[src/rtl/i2c_pkg.sv]
// rtl/i2c_pkg.sv - shared FSM state encoding, bus constants and default address for the I2C target
package i2c_pkg;

    typedef enum logic [3:0] {
        ST_IDLE,
        ST_ADDR,
        ST_ADDR_ACK,
        ST_PTR,
        ST_PTR_ACK,
        ST_WDATA,
        ST_WDATA_ACK,
        ST_RDATA,
        ST_RDATA_ACK
    } i2c_state_e;

    localparam logic       I2C_ACK          = 1'b0;
    localparam logic       I2C_NACK         = 1'b1;
    localparam logic [6:0] I2C_DEFAULT_ADDR = 7'h42;

endpackage

[src/rtl/i2c_line_sync.sv]
// rtl/i2c_line_sync.sv - 2-flop synchronizer, optional majority filter (I2C_TARGET_GLITCH_FILTER_EN), edge detect
module i2c_line_sync (
    input  logic clk,
    input  logic reset,
    input  logic line_i,
    output logic level_o,
    output logic rise_o,
    output logic fall_o
);

    logic [1:0] sync_q;
    logic       level;
    logic       prev_q;

    always_ff @(posedge clk or negedge reset) begin
        if (!reset) begin
            sync_q <= 2'b11;
        end else begin
            sync_q <= {sync_q[0], line_i};
        end
    end

`ifdef I2C_TARGET_GLITCH_FILTER_EN
    // A one-clk pulse never holds two of the three samples, so it cannot flip the output.
    logic [1:0] hist_q;
    logic       filt_q;

    always_ff @(posedge clk or negedge reset) begin
        if (!reset) begin
            hist_q <= 2'b11;
            filt_q <= 1'b1;
        end else begin
            hist_q <= {hist_q[0], sync_q[1]};
            filt_q <= (sync_q[1] & hist_q[0]) | (sync_q[1] & hist_q[1]) | (hist_q[0] & hist_q[1]);
        end
    end

    assign level = filt_q;
`else
    assign level = sync_q[1];
`endif

    always_ff @(posedge clk or negedge reset) begin
        if (!reset) begin
            prev_q <= 1'b1;
        end else begin
            prev_q <= level;
        end
    end

    assign level_o = level;
    assign rise_o  = level & ~prev_q;
    assign fall_o  = ~level & prev_q;

endmodule

[src/rtl/i2c_target.sv]
// rtl/i2c_target.sv - I2C register-file target; I2C_TARGET_GLITCH_FILTER_EN adds line majority filters
module i2c_target
    import i2c_pkg::*;
#(
    parameter logic [6:0] TARGET_ADDR = I2C_DEFAULT_ADDR,
    parameter int         NUM_REGS    = 16
) (
    input  logic       clk,
    input  logic       reset,
    input  logic       scl_i,
    input  logic       sda_i,
    output logic       sda_oe,
    output logic       wr_valid,
    output logic [7:0] wr_addr,
    output logic [7:0] wr_data,
    output logic       busy
);

    localparam int PW = $clog2(NUM_REGS);

    logic scl_lvl, scl_rise, scl_fall;
    logic sda_lvl, sda_rise, sda_fall;

    i2c_line_sync u_scl_sync (
        .clk    (clk),
        .reset  (reset),
        .line_i (scl_i),
        .level_o(scl_lvl),
        .rise_o (scl_rise),
        .fall_o (scl_fall)
    );

    i2c_line_sync u_sda_sync (
        .clk    (clk),
        .reset  (reset),
        .line_i (sda_i),
        .level_o(sda_lvl),
        .rise_o (sda_rise),
        .fall_o (sda_fall)
    );

    i2c_state_e    state_q, state_d;
    logic [3:0]    cnt_q, cnt_d;
    logic [7:0]    shift_q, shift_d;
    logic [PW-1:0] ptr_q, ptr_d;
    logic          rw_q, rw_d;
    logic          oe_q, oe_d;
    logic          busy_q, busy_d;
    logic          wr_valid_q, wr_valid_d;
    logic [7:0]    wr_addr_q, wr_addr_d;
    logic [7:0]    wr_data_q, wr_data_d;
    logic [7:0]    regs_q [NUM_REGS];
    logic          reg_we;
    logic [7:0]    rx_byte;
    logic [7:0]    rd_byte;
    logic          start_det, stop_det;

    assign start_det = sda_fall & scl_lvl;
    assign stop_det  = sda_rise & scl_lvl;
    assign rx_byte   = {shift_q[6:0], sda_lvl};
    assign rd_byte   = regs_q[ptr_q];

    always_comb begin
        state_d    = state_q;
        cnt_d      = cnt_q;
        shift_d    = shift_q;
        ptr_d      = ptr_q;
        rw_d       = rw_q;
        oe_d       = oe_q;
        busy_d     = busy_q;
        wr_valid_d = 1'b0;
        wr_addr_d  = wr_addr_q;
        wr_data_d  = wr_data_q;
        reg_we     = 1'b0;
        if (start_det) begin
            state_d = ST_ADDR;
            cnt_d   = 4'd0;
            oe_d    = 1'b0;
        end else if (stop_det) begin
            state_d = ST_IDLE;
            cnt_d   = 4'd0;
            oe_d    = 1'b0;
            busy_d  = 1'b0;
        end else if (scl_rise) begin
            case (state_q)
                ST_ADDR, ST_PTR, ST_WDATA: begin
                    shift_d = rx_byte;
                    cnt_d   = cnt_q + 4'd1;
                    if (state_q == ST_WDATA && cnt_q == 4'd7) begin
                        reg_we     = 1'b1;
                        wr_valid_d = 1'b1;
                        wr_addr_d  = 8'(ptr_q);
                        wr_data_d  = rx_byte;
                        ptr_d      = ptr_q + PW'(1);
                    end
                end
                ST_RDATA: cnt_d = cnt_q + 4'd1;
                ST_RDATA_ACK: begin
                    if (sda_lvl == I2C_NACK) begin
                        state_d = ST_IDLE;
                        busy_d  = 1'b0;
                    end else begin
                        ptr_d = ptr_q + PW'(1);
                    end
                end
                default: ;
            endcase
        end else if (scl_fall) begin
            // Every SDA change happens here, while SCL is low.
            case (state_q)
                ST_ADDR: begin
                    if (cnt_q == 4'd8) begin
                        cnt_d = 4'd0;
                        if (shift_q[7:1] == TARGET_ADDR) begin
                            state_d = ST_ADDR_ACK;
                            oe_d    = 1'b1;
                            busy_d  = 1'b1;
                            rw_d    = shift_q[0];
                        end else begin
                            state_d = ST_IDLE;
                            busy_d  = 1'b0;
                        end
                    end
                end
                ST_ADDR_ACK, ST_RDATA_ACK: begin
                    cnt_d = 4'd0;
                    if (state_q == ST_RDATA_ACK || rw_q) begin
                        state_d = ST_RDATA;
                        shift_d = rd_byte;
                        oe_d    = ~rd_byte[7];
                    end else begin
                        state_d = ST_PTR;
                        oe_d    = 1'b0;
                    end
                end
                ST_PTR: begin
                    if (cnt_q == 4'd8) begin
                        ptr_d   = shift_q[PW-1:0];
                        state_d = ST_PTR_ACK;
                        oe_d    = 1'b1;
                        cnt_d   = 4'd0;
                    end
                end
                ST_PTR_ACK, ST_WDATA_ACK: begin
                    state_d = ST_WDATA;
                    oe_d    = 1'b0;
                end
                ST_WDATA: begin
                    if (cnt_q == 4'd8) begin
                        state_d = ST_WDATA_ACK;
                        oe_d    = 1'b1;
                        cnt_d   = 4'd0;
                    end
                end
                ST_RDATA: begin
                    if (cnt_q == 4'd8) begin
                        state_d = ST_RDATA_ACK;
                        oe_d    = 1'b0;
                        cnt_d   = 4'd0;
                    end else begin
                        shift_d = {shift_q[6:0], 1'b0};
                        oe_d    = ~shift_q[6];
                    end
                end
                default: ;
            endcase
        end
    end

    always_ff @(posedge clk or negedge reset) begin
        if (!reset) begin
            state_q    <= ST_IDLE;
            cnt_q      <= 4'd0;
            shift_q    <= 8'h00;
            ptr_q      <= '0;
            rw_q       <= 1'b0;
            oe_q       <= 1'b0;
            busy_q     <= 1'b0;
            wr_valid_q <= 1'b0;
            wr_addr_q  <= 8'h00;
            wr_data_q  <= 8'h00;
        end else begin
            state_q    <= state_d;
            cnt_q      <= cnt_d;
            shift_q    <= shift_d;
            ptr_q      <= ptr_d;
            rw_q       <= rw_d;
            oe_q       <= oe_d;
            busy_q     <= busy_d;
            wr_valid_q <= wr_valid_d;
            wr_addr_q  <= wr_addr_d;
            wr_data_q  <= wr_data_d;
        end
    end

    always_ff @(posedge clk or negedge reset) begin
        if (!reset) begin
            for (int i = 0; i < NUM_REGS; i++) begin
                regs_q[i] <= 8'h00;
            end
        end else if (reg_we) begin
            regs_q[ptr_q] <= wr_data_d;
        end
    end

    assign sda_oe   = oe_q;
    assign wr_valid = wr_valid_q;
    assign wr_addr  = wr_addr_q;
    assign wr_data  = wr_data_q;
    assign busy     = busy_q;

endmodule

[config.mk]
export PLATFORM = ihp-sg13g2
export DESIGN_NAME = i2c_target
export DESIGN_NICKNAME = d
export VERILOG_FILES = /design/src/rtl/i2c_pkg.sv /design/src/rtl/i2c_line_sync.sv /design/src/rtl/i2c_target.sv
export SDC_FILE = /design/constraint.sdc
export NUM_CORES = 1
export LEC_CHECK = 0
export ABC_CLOCK_PERIOD_IN_PS = 1600
export BUFFER_PORTS_ARGS = -buffer_cell sg13g2_buf_4
export CORE_MARGIN = 20
export CORE_UTILIZATION = 39
export DETAILED_ROUTE_END_ITERATION = 16
export PLACE_DENSITY = 0.54
export SLEW_MARGIN = 5
export SYNTH_ARGS = -nofsm -noshare
export SYNTH_HDL_FRONTEND = slang
export SYNTH_SLANG_ARGS = --single-unit
[constraint.sdc]
create_clock -name clk -period 1.6 [get_ports clk]
set_input_delay 0.24 -clock clk [delete_from_list [all_inputs] [get_ports clk]]
set_output_delay 0.24 -clock clk [all_outputs]
set_load 0.005 [all_outputs]
==> results of run 1 <==
[metal layers]
metal   track usage (%)  vias to the layer above
Metal3             11.1                      134
Metal4                0                        0
Metal1                -                     3264
Metal5                0                        -
Metal2             17.5                     3001
[power by group]
| part | switching, uW | total, uW | internal [uW] |
|---|---|---|---|
| clock | 1400 | 4380 | 2980 |
| sequential | 44.9 | 5860 | 5810 |
| combinational | 141 | 219 | 78.0 |
[worst max-delay path, stage by stage (launching register included)]
cell and delay, ns:
dfrbpq_1 0.21, nand3_1 0.13, or4_1 0.24, nor2_2 0.09, buf_4 0.14, buf_4 0.12, nand3_1 0.09, buf_4 0.11
buf_2 0.13, o21ai_1 0.10
[synth_stat cells (12+ instances only)]
master and n:
nor2_1 37, nand3_1 28, nor2b_1 13, a21oi_1 21, buf_4 23, buf_2 23
dfrbpq_1 170, buf_1 21, inv_1 23, mux4_1 30, buf_8 12, o21ai_1 165
mux2_1 24, nand2_1 143
[sequential cells by signal, summed over array words and instances (netlist names)]
name / flops
rw_q: 1
u_sda_sync.sync_q: 2
shift_q: 8
ptr_q: 4
wr_data: 8
sda_oe: 1
busy: 1
wr_addr: 4
regs_q: 128
cnt_q: 4
state_q: 4
u_scl_sync.prev_q: 1
wr_valid: 1
u_scl_sync.sync_q: 2
u_sda_sync.prev_q: 1
[metrics by stage]
step	setup WS, ns	util [%]	total power (uW)	cell area (um^2)	std cells
3_5_place_dp	-0.0213	41.8	6120	15900	898
4_1_cts	0.0160	46.0	10500	17500	959
3_3_place_gp	0.0459	41.8	6110	15900	898
5_1_grt	-0.0411	46.4	10700	17600	966
2_1_floorplan	0.283	-	6000	15300	809
6_report	0.101	46.4	10500	17600	966
[logic make-up after synthesis]
| logic type | share of synthesized area, % |
|---|---|
| simple gates | 13.8 |
| flops | 54.6 |
| xor+xnor | 0.190 |
| buf+inv | 7.52 |
| compound gates | 13.6 |
| mux | 10.3 |
| other cells | 0.0475 |
[final cells by class]
class	instances	area share [%]
multi-input cells	532	32.9
inverters	23	0.710
repair buffers	178	10.2
tie cells	4	0.165
clock inverters	10	0.309
clock buffers	49	8.53
flip-flops and latches	170	47.2
[layout by cell type (no fill, tap or decap), types with 4 or more instances in the layout]
master      n
nor2b_2     8
nand2_1   142
a221oi_1   10
tielo       4
a21o_1      4
mux4_1     30
inv_1      33
dfrbpq_1  170
buf_16     16
buf_1     104
nor2_1     36
nor2b_1    12
o21ai_1   165
nand2b_1   10
buf_2      30
nand3_1    28
buf_4      28
a21oi_1    21
a21oi_2     8
buf_8      47
nor3_1      5
a22oi_1     7
mux2_1     24
[worst max-delay path by stage]
stage,from,endpoint,cells past startpoint
floorplan,ptr_q[0]$_DFFE_PN0P_,shift_q[2]$_DFFE_PN0P_,7
global placement,state_q[3]$_DFFE_PN0P_,regs_q[28]$_DFFE_PN0P_,8
detailed placement,cnt_q[2]$_DFFE_PN0P_,regs_q[28]$_DFFE_PN0P_,8
CTS,cnt_q[2]$_DFFE_PN0P_,regs_q[28]$_DFFE_PN0P_,8
global route,state_q[0]$_DFFE_PN0P_,regs_q[9]$_DFFE_PN0P_,10
finish,cnt_q[2]$_DFFE_PN0P_,regs_q[30]$_DFFE_PN0P_,9
[timing repair]
item / CTS / global route
hold buffers: 2 / 0
endpoints found under the hold margin: 2 / 0
setup buffers: 0 / 7
pin swaps: 0 / 1
resized for setup: 2 / 19
setup endpoints to repair: 6 / 82
==> out/summary.txt, run 1 <==
clock slew at reported path FFs -> 0.03 ns
total core area -> 38000 um^2
DR WL Metal4 -> 861 um
Final Hold Vio Count -> 0
hold slack -> 0.103 ns
required time worst endpoint -> 1.84 ns
Synth area leaders -> dfrbpq_1 55%, o21ai_1 9.8%, mux4_1 7.5%, nand2_1 6.8%, mux2_1 2.9%
clock sinks -> 170
Fmax achieved -> 0.667 GHz
worst slew pin tran -> 0.335 ns
failing checks -> max-fanout violations
period utilisation layout -> 93.7%
mapped cell area -> 15300 um^2
number of vias per cell -> 6.62
drc violations -> 0
DPL Wire Length -> 22.4 mm
CTS tree -> built
height of the die -> 238 um
CP endpoint kind -> flip-flop
register area -> 8330 um^2
Crit Reg-Reg Endpoint -> regs_q[30]$_DFFE_PN0P_
Starting Density -> 40.1%
Synth Register Bits -> 170
GPL Wtd Cong -> 0.489
Clock Path Buffers -> 3
Setup TNS Final -> 0 ns
Avg Cell Area, Syn -> 18.9 um^2
Yosys warning count -> 1
port bufs -> 18
WL Metal2 -> 15.7 mm
Setup crit start kind -> flip-flop
drt first pass iters -> 4
Top-Level Pins -> 23
DRT iter0 DRCs -> 256
chip width -> 238 um
Final Skew -> 0.00795 ns
number of H-tree levels -> 5
Min-Delay Path Class -> input port to asynchronous set/reset pin
dominant synthesized flop cell -> dfrbpq_1
Worst Path Arrival -> 1.74 ns
Worst R2R Start -> cnt_q[2]$_DFFE_PN0P_
global route overflow -> 0
Yosys top cell area share -> 54.6%
pin count of the biggest net entering global routing -> 17
filler cell count -> 2190
maxcap violations -> 0
first-pass GRT wire length -> 46.3 mm
status -> finished with violations
path type of the worst setup path -> flip-flop to flip-flop
area leader, netlist -> dfrbpq_1
Cell Pwr Density -> 593 nW/um^2
Seq/Total Area, Yosys -> 54.6%
Metal3 WL post-DR -> 13.0 mm
Routed Wire Length -> 29.7 mm
worst r2r path cells -> 9
Top Layer Used -> Metal4
Max-slew headroom -> 86.6%
Max Slew Vio Count -> 0
distinct cell type count after synthesis -> 34
crit path time final -> 1.50 ns
CTS Buf Count -> 49
r2r setup slk -> 0.10 ns
Routed WL per cell -> 30.7 um
Syn Inst Count -> 806
clk root buf -> buf_8
share of cells above drive strength 1 -> 14.7%
Routed Antenna Nets -> 0
Worst-Skew Late Latency -> 0.37 ns
# diodes -> 0
initial antenna violation count -> 0
fin nets -> 962
gr usage total -> 6.98%
Tapcells -> 0
final setup violating endpoints -> 0
max-fanout violation count -> 1
worst-path maximum fanout -> 8
full die area -> 56600 um^2
Multi-input gate area -> 5790 um^2
maximum vdd drop -> 13.5 mV
Leakage Power -> 1.39 uW
number of global-route vias before repair -> 6682
Layout area overhead -> 15.5%
row cnt -> 51
total vias in the final route -> 6399
No activity file was read; power rests on OpenSTA's default activity.
==> run 2, diff against run 1 <==
Settings changed: SYNTH_HIERARCHICAL set to 1.
==> run 2 against run 1 <==
Against the previous run:
- the flow still finishes with violations (max-fanout violations)
- non-clock buffer count grew 6
- maximum frequency decreased by 2.2%
- area after synthesis is 1.3% lower
- wire length shrank 3.0%
- highest routed layer is now Metal5
- die area is 1.1% lower
- largest cell class unchanged
==> out/summary.txt, run 2 <==
Power Internal -> 8930 uW
clock sinks -> 170
row cnt -> 51
period utilisation layout -> 95.8%
pin count of the biggest net entering global routing -> 17
status -> finished with violations
port bufs -> 18
Flop pwr share -> 55.6%
Min-Delay Path Class -> input port to asynchronous set/reset pin
r2r setup slk -> 0.07 ns
Max stage delay on crit path -> 0.20 ns
final setup violating endpoints -> 0
path type of the worst setup path -> flip-flop to flip-flop
number of H-tree levels -> 5
RSZ-0062 raised after global routing -> true
P_sw -> 1650 uW
filler cell count -> 2182
Max Slew Vio Count -> 0
drt first pass iters -> 4
# diodes -> 0
most common cell after layout, fill and taps aside -> dfrbpq_1
CP dominant cell by count -> o21ai_1
commonest cells in the netlist -> 170 x dfrbpq_1, 154 x o21ai_1, 150 x nand2_1
Clock Power Share -> 41.4%
crit path max-delay cell type -> dfrbpq_1
register area -> 8330 um^2
worst r2r path cells -> 9
Comb pwr share -> 3.0%
height of the die -> 237 um
CP endpoint kind -> flip-flop
maxcap violations -> 0
Yosys top cell area share -> 55.3%
global route overflow -> 0
gr usage total -> 7.00%
Multi-input gate area -> 5670 um^2
fin nets -> 960
CTS Buf Count -> 49
initial antenna violation count -> 0
Setup crit start kind -> flip-flop
clock slew at reported path FFs -> 0.03 ns
drc violations -> 0
placed cells -> 885
chip width -> 237 um
Synth Register Bits -> 170
total core area -> 37800 um^2
Switching Fraction -> 15.6%
Yosys warning count -> 5
crit path time final -> 1.53 ns
Total Power -> 10600 uW
Synth area leaders -> dfrbpq_1 55%, o21ai_1 9.3%, nand2_1 7.2%, mux4_1 6.8%, mux2_1 2.4%
CTS tree -> built
DRT iter0 DRCs -> 334
Routed Antenna Nets -> 0
mapped cell area -> 15100 um^2
Crit. Startpoint -> u_sda_sync/sync_q[1]$_DFF_PN1_
clk root buf -> buf_8
DPL Wire Length -> 21.9 mm
Fmax achieved -> 0.652 GHz
worst-path maximum fanout -> 8
dominant synthesized flop cell -> dfrbpq_1
Layout area overhead -> 16.8%
Tapcells -> 0
distinct cell type count after synthesis -> 33
Critical Path, Cell by Cell -> nor2b_2 > o21ai_1 > and3_1 > and2_2 > buf_8 > buf_4 > nand3_1 > buf_2 > o21ai_1
worst slew pin tran -> 0.321 ns
maximum vdd drop -> 9.90 mV
number of global-route vias before repair -> 6679
first-pass GRT wire length -> 45.4 mm
Final Skew -> 0.0147 ns
Cell Pwr Density -> 601 nW/um^2
CP Capture Point -> regs_q[52]$_DFFE_PN0P_
Non-Filler Instances -> 964
area leader, netlist -> dfrbpq_1
full die area -> 56000 um^2
Routed Wire Length -> 28.8 mm
max-fanout violation count -> 1
Worst-Skew Late Latency -> 0.38 ns
Avg Cell Area, Syn -> 18.9 um^2
top-count cell post-synth -> dfrbpq_1
most frequent cells in the layout -> 170 x dfrbpq_1, 154 x o21ai_1, 148 x nand2_1, 90 x buf_1
Most flops, register -> regs_q
total vias in the final route -> 6402
Clock Path Buffers -> 3
GPL Wtd Cong -> 0.461
Syn Inst Count -> 798
Seq/Total Area, Yosys -> 55.3%
Final Hold Vio Count -> 0
share of cells above drive strength 1 -> 17.2%
Starting Density -> 39.8%
number of vias per cell -> 6.64
Leakage Power -> 1.38 uW
Worst R2R Start -> u_sda_sync/sync_q[1]$_DFF_PN1_
Worst Path Arrival -> 1.78 ns
required time worst endpoint -> 1.84 ns
failing checks -> max-fanout violations
max reg flops -> 128
Top-Level Pins -> 23
Routed WL per cell -> 29.8 um
Crit Reg-Reg Endpoint -> regs_q[52]$_DFFE_PN0P_
Max-slew headroom -> 87.2%
-- run 2: what timing repair did --
item | 4_1_cts | 5_1_grt
pin swaps | 0 | 5
setup buffers | 2 | 17
hold buffers | 2 | 0
endpoints found under the hold margin | 2 | 0
resized for setup | 1 | 36
endpoints found under the setup margin | 15 | 133
-- run 2: final cells by class --
| cell class | count | area share [%] |
|---|---|---|
| clock inverter | 10 | 0.309 |
| sequential | 170 | 47.3 |
| inverter | 25 | 0.773 |
| multi-input combinational | 522 | 32.2 |
| timing repair buffer | 184 | 10.7 |
| tie | 4 | 0.165 |
| clock buffer | 49 | 8.55 |
-- run 2: kinds of logic after synthesis --
logic type / Yosys count / share of synthesized area (%)
simple gates: 266 / 14.5
compound gates: 209 / 13.8
flops: 170 / 55.3
buf+inv: 105 / 7.17
mux: 47 / 9.24
other cells: 1 / 0.0482
-- run 2: power groups by stage --
| stage | sequential (uW) | combinational (uW) | clock, uW |
|---|---|---|---|
| CTS | 5880 | 315 | 4430 |
| detailed placement | 5930 | 310 | 0 |
| global placement | 5930 | 305 | 0 |
| global route | 5890 | 355 | 4630 |
| finish | 5880 | 320 | 4380 |
| floorplan | 5920 | 184 | 0 |
-- run 2: metrics by stage --
stage | hold WS (ns) | setup slack [ns] | setup TNS (ns) | utilization (%) | area [um^2]
after global routing | 0.0426 | -0.0139 | -0.0139 | 46.5 | 17600
final | 0.0761 | 0.0671 | 0 | 46.5 | 17600
after floorplan | 0.184 | 0.220 | 0 | - | 15100
after CTS | 0.0672 | 0.00105 | 0 | 45.8 | 17300
after global placement | 0.188 | 0.00442 | 0 | 41.5 | 15700
after detailed placement | 0.184 | -0.00714 | -0.0163 | 41.5 | 15700
-- run 2: worst min-delay path by stage --
stage / cells past startpoint / startpoint / to
final: 1 / reset / regs_q[61]$_DFFE_PN0P_
after global routing: 1 / reset / regs_q[61]$_DFFE_PN0P_
after CTS: 1 / reset / regs_q[61]$_DFFE_PN0P_
after detailed placement: 0 / u_sda_sync/sync_q[0]$_DFF_PN1_ / u_sda_sync/sync_q[1]$_DFF_PN1_
after global placement: 0 / u_scl_sync/sync_q[0]$_DFF_PN1_ / u_scl_sync/sync_q[1]$_DFF_PN1_
after floorplan: 0 / u_scl_sync/sync_q[0]$_DFF_PN1_ / u_scl_sync/sync_q[1]$_DFF_PN1_
-- run 2: per-layer routing --
layer | GRT usage [%] | wire, um | up-vias
Metal4 | 0 | 669 | 2
Metal1 | - | - | 3249
Metal3 | 11.5 | 12800 | 112
Metal2 | 17.0 | 15300 | 3039
Metal5 | 0 | 2 | -
-- run 2: critical path, delay by kind of cell (launching register included) --
family / cells / cell delay [ns]
and+or+nand+nor: 4 / 0.57
buffers and inverters: 3 / 0.35
AOI/OAI and AO/OA: 2 / 0.29
DFF: 1 / 0.20
==> run 3, diff against run 2 <==
Settings changed: RECOVER_POWER set to 50.
==> run 3 against run 2 <==
Against the previous run:
- the run still ends with max-fanout violations unresolved
- via count grew 0.22%
- critical path depth unchanged
- setup slack better by 0.0052 ns
- critical path type unchanged
- highest routed layer is now Metal4
==> out/summary.txt, run 3 (synthesis gave the netlist of run 2 again) <==
CTS Buf Count -> 49
status -> finished with violations
Routed WL per cell -> 29.8 um
crit path time final -> 1.53 ns
DRT iter0 DRCs -> 339
Final Skew -> 0.0144 ns
CP dominant cell by count -> o21ai_1
drt first pass iters -> 4
total core area -> 37800 um^2
Max-slew headroom -> 87.8%
Clock Path Buffers -> 3
failing checks -> max-fanout violations
maximum vdd drop -> 9.92 mV
most frequent cells in the layout -> 170 x dfrbpq_1, 154 x o21ai_1, 148 x nand2_1, 96 x buf_1, 42 x buf_8
share of cells above drive strength 1 -> 16.4%
number of global-route vias before repair -> 6679
clock slew at reported path FFs -> 0.03 ns
Routed Wire Length -> 28.8 mm
Layout area overhead -> 16.7%
maxcap violations -> 0
Leakage Power -> 1.38 uW
GPL Wtd Cong -> 0.461
Fmax achieved -> 0.655 GHz
number of vias per cell -> 6.66
Min-Delay Path Class -> input port to asynchronous set/reset pin
global route overflow -> 0
clk root buf -> buf_8
Starting Density -> 39.8%
Worst-Skew Late Latency -> 0.38 ns
drc violations -> 0
Util after Layout -> 46.5%
full die area -> 56000 um^2
pin count of the biggest net entering global routing -> 17
Worst Path Arrival -> 1.77 ns
Tapcells -> 0
Cell Pwr Density -> 602 nW/um^2
RSZ-0062 raised after global routing -> true
Critical Path, Cell by Cell -> nor2b_2 > o21ai_1 > and3_1 > and2_2 > buf_8 > buf_4 > nand3_1 > buf_1 > o21ai_1
period utilisation layout -> 95.5%
max reg flops -> 128
worst-path maximum fanout -> 8
chip width -> 237 um
DPL Wire Length -> 21.9 mm
height of the die -> 237 um
number of H-tree levels -> 5
Crit path buffers/inverters -> 3
crit path max-delay cell type -> dfrbpq_1
most common cell after layout, fill and taps aside -> dfrbpq_1
Setup TNS Final -> 0 ns
Routed Antenna Nets -> 0
Crit path max-delay family -> simple AND/OR/NAND/NOR gates
Top-Level Pins -> 23
initial antenna violation count -> 0
port bufs -> 18
filler cell count -> 2183
path type of the worst setup path -> flip-flop to flip-flop
CTS tree -> built
row cnt -> 51
Final Hold Vio Count -> 0
max-fanout violation count -> 1
required time worst endpoint -> 1.84 ns
CP endpoint kind -> flip-flop
fin nets -> 960
Max Slew Vio Count -> 0
gr usage total -> 7.00%
clock sinks -> 170
Max stage delay on crit path -> 0.20 ns
total vias in the final route -> 6416
# diodes -> 0
worst slew pin tran -> 0.307 ns
Setup crit start kind -> flip-flop
final setup violating endpoints -> 0
first-pass GRT wire length -> 45.4 mm
Most flops, register -> regs_q
## run 3: cell type report
cell class	count	area [um^2]	share of cell area, %
sequential	170	8330	47.4
multi-input combinational	522	5670	32.3
timing repair buffer	184	1860	10.6
clock buffer	49	1500	8.56
inverter	25	136	0.774
clock inverter	10	54.4	0.310
tie	4	29.0	0.165
## run 3: final timing paths
check | startpoint | slack [ns] | endpoint | cells past startpoint
min reg2reg | u_sda_sync/sync_q[0]$_DFF_PN1_ | 0.19 | u_sda_sync/sync_q[1]$_DFF_PN1_ | 0
max in group asynchronous | reset | 0.82 | shift_q[2]$_DFFE_PN0P_ | 3
max reg2reg | u_sda_sync/sync_q[1]$_DFF_PN1_ | 0.07 | regs_q[15]$_DFFE_PN0P_ | 9
min | reset | 0.19 | regs_q[61]$_DFFE_PN0P_ | 1
min in group clk | u_sda_sync/sync_q[0]$_DFF_PN1_ | 0.19 | u_sda_sync/sync_q[1]$_DFF_PN1_ | 0
max | u_sda_sync/sync_q[1]$_DFF_PN1_ | 0.07 | regs_q[15]$_DFFE_PN0P_ | 9
## run 3: through the flow
stage | cells | hold slack [ns] | total power, uW | instance area [um^2] | worst slack (ns)
after global routing | 964 | 0.194 | 10900 | 17600 | -0.0139
after detailed placement | 885 | 0.184 | 6240 | 15700 | -0.00714
final | 964 | 0.185 | 10600 | 17600 | 0.0723
after CTS | 948 | 0.0672 | 10600 | 17300 | 0.00105
after global placement | 885 | 0.188 | 6240 | 15700 | 0.00442
after floorplan | 801 | 0.184 | 6100 | 15100 | 0.220
## run 3: routing by layer
metal / GRT usage, % / vias to the layer above / wire length, um
Metal1: - / 3250 / -
Metal5: 0 / - / 0
Metal3: 11.5 / 118 / 12900
Metal2: 17.0 / 3048 / 15200
Metal4: 0 / 0 / 700
## run 3: power by group
group	switching (uW)	total, uW	internal (uW)
logic	210	317	107
clock network	1400	4380	2980
registers	40.2	5880	5840
## run 3: what timing repair did
item / CTS / global route
resized for setup: 1 / 36
hold buffers: 2 / 0
pin swaps: 0 / 5
setup buffers: 2 / 17
endpoints found under the hold margin: 2 / 0
setup endpoints to repair: 15 / 133
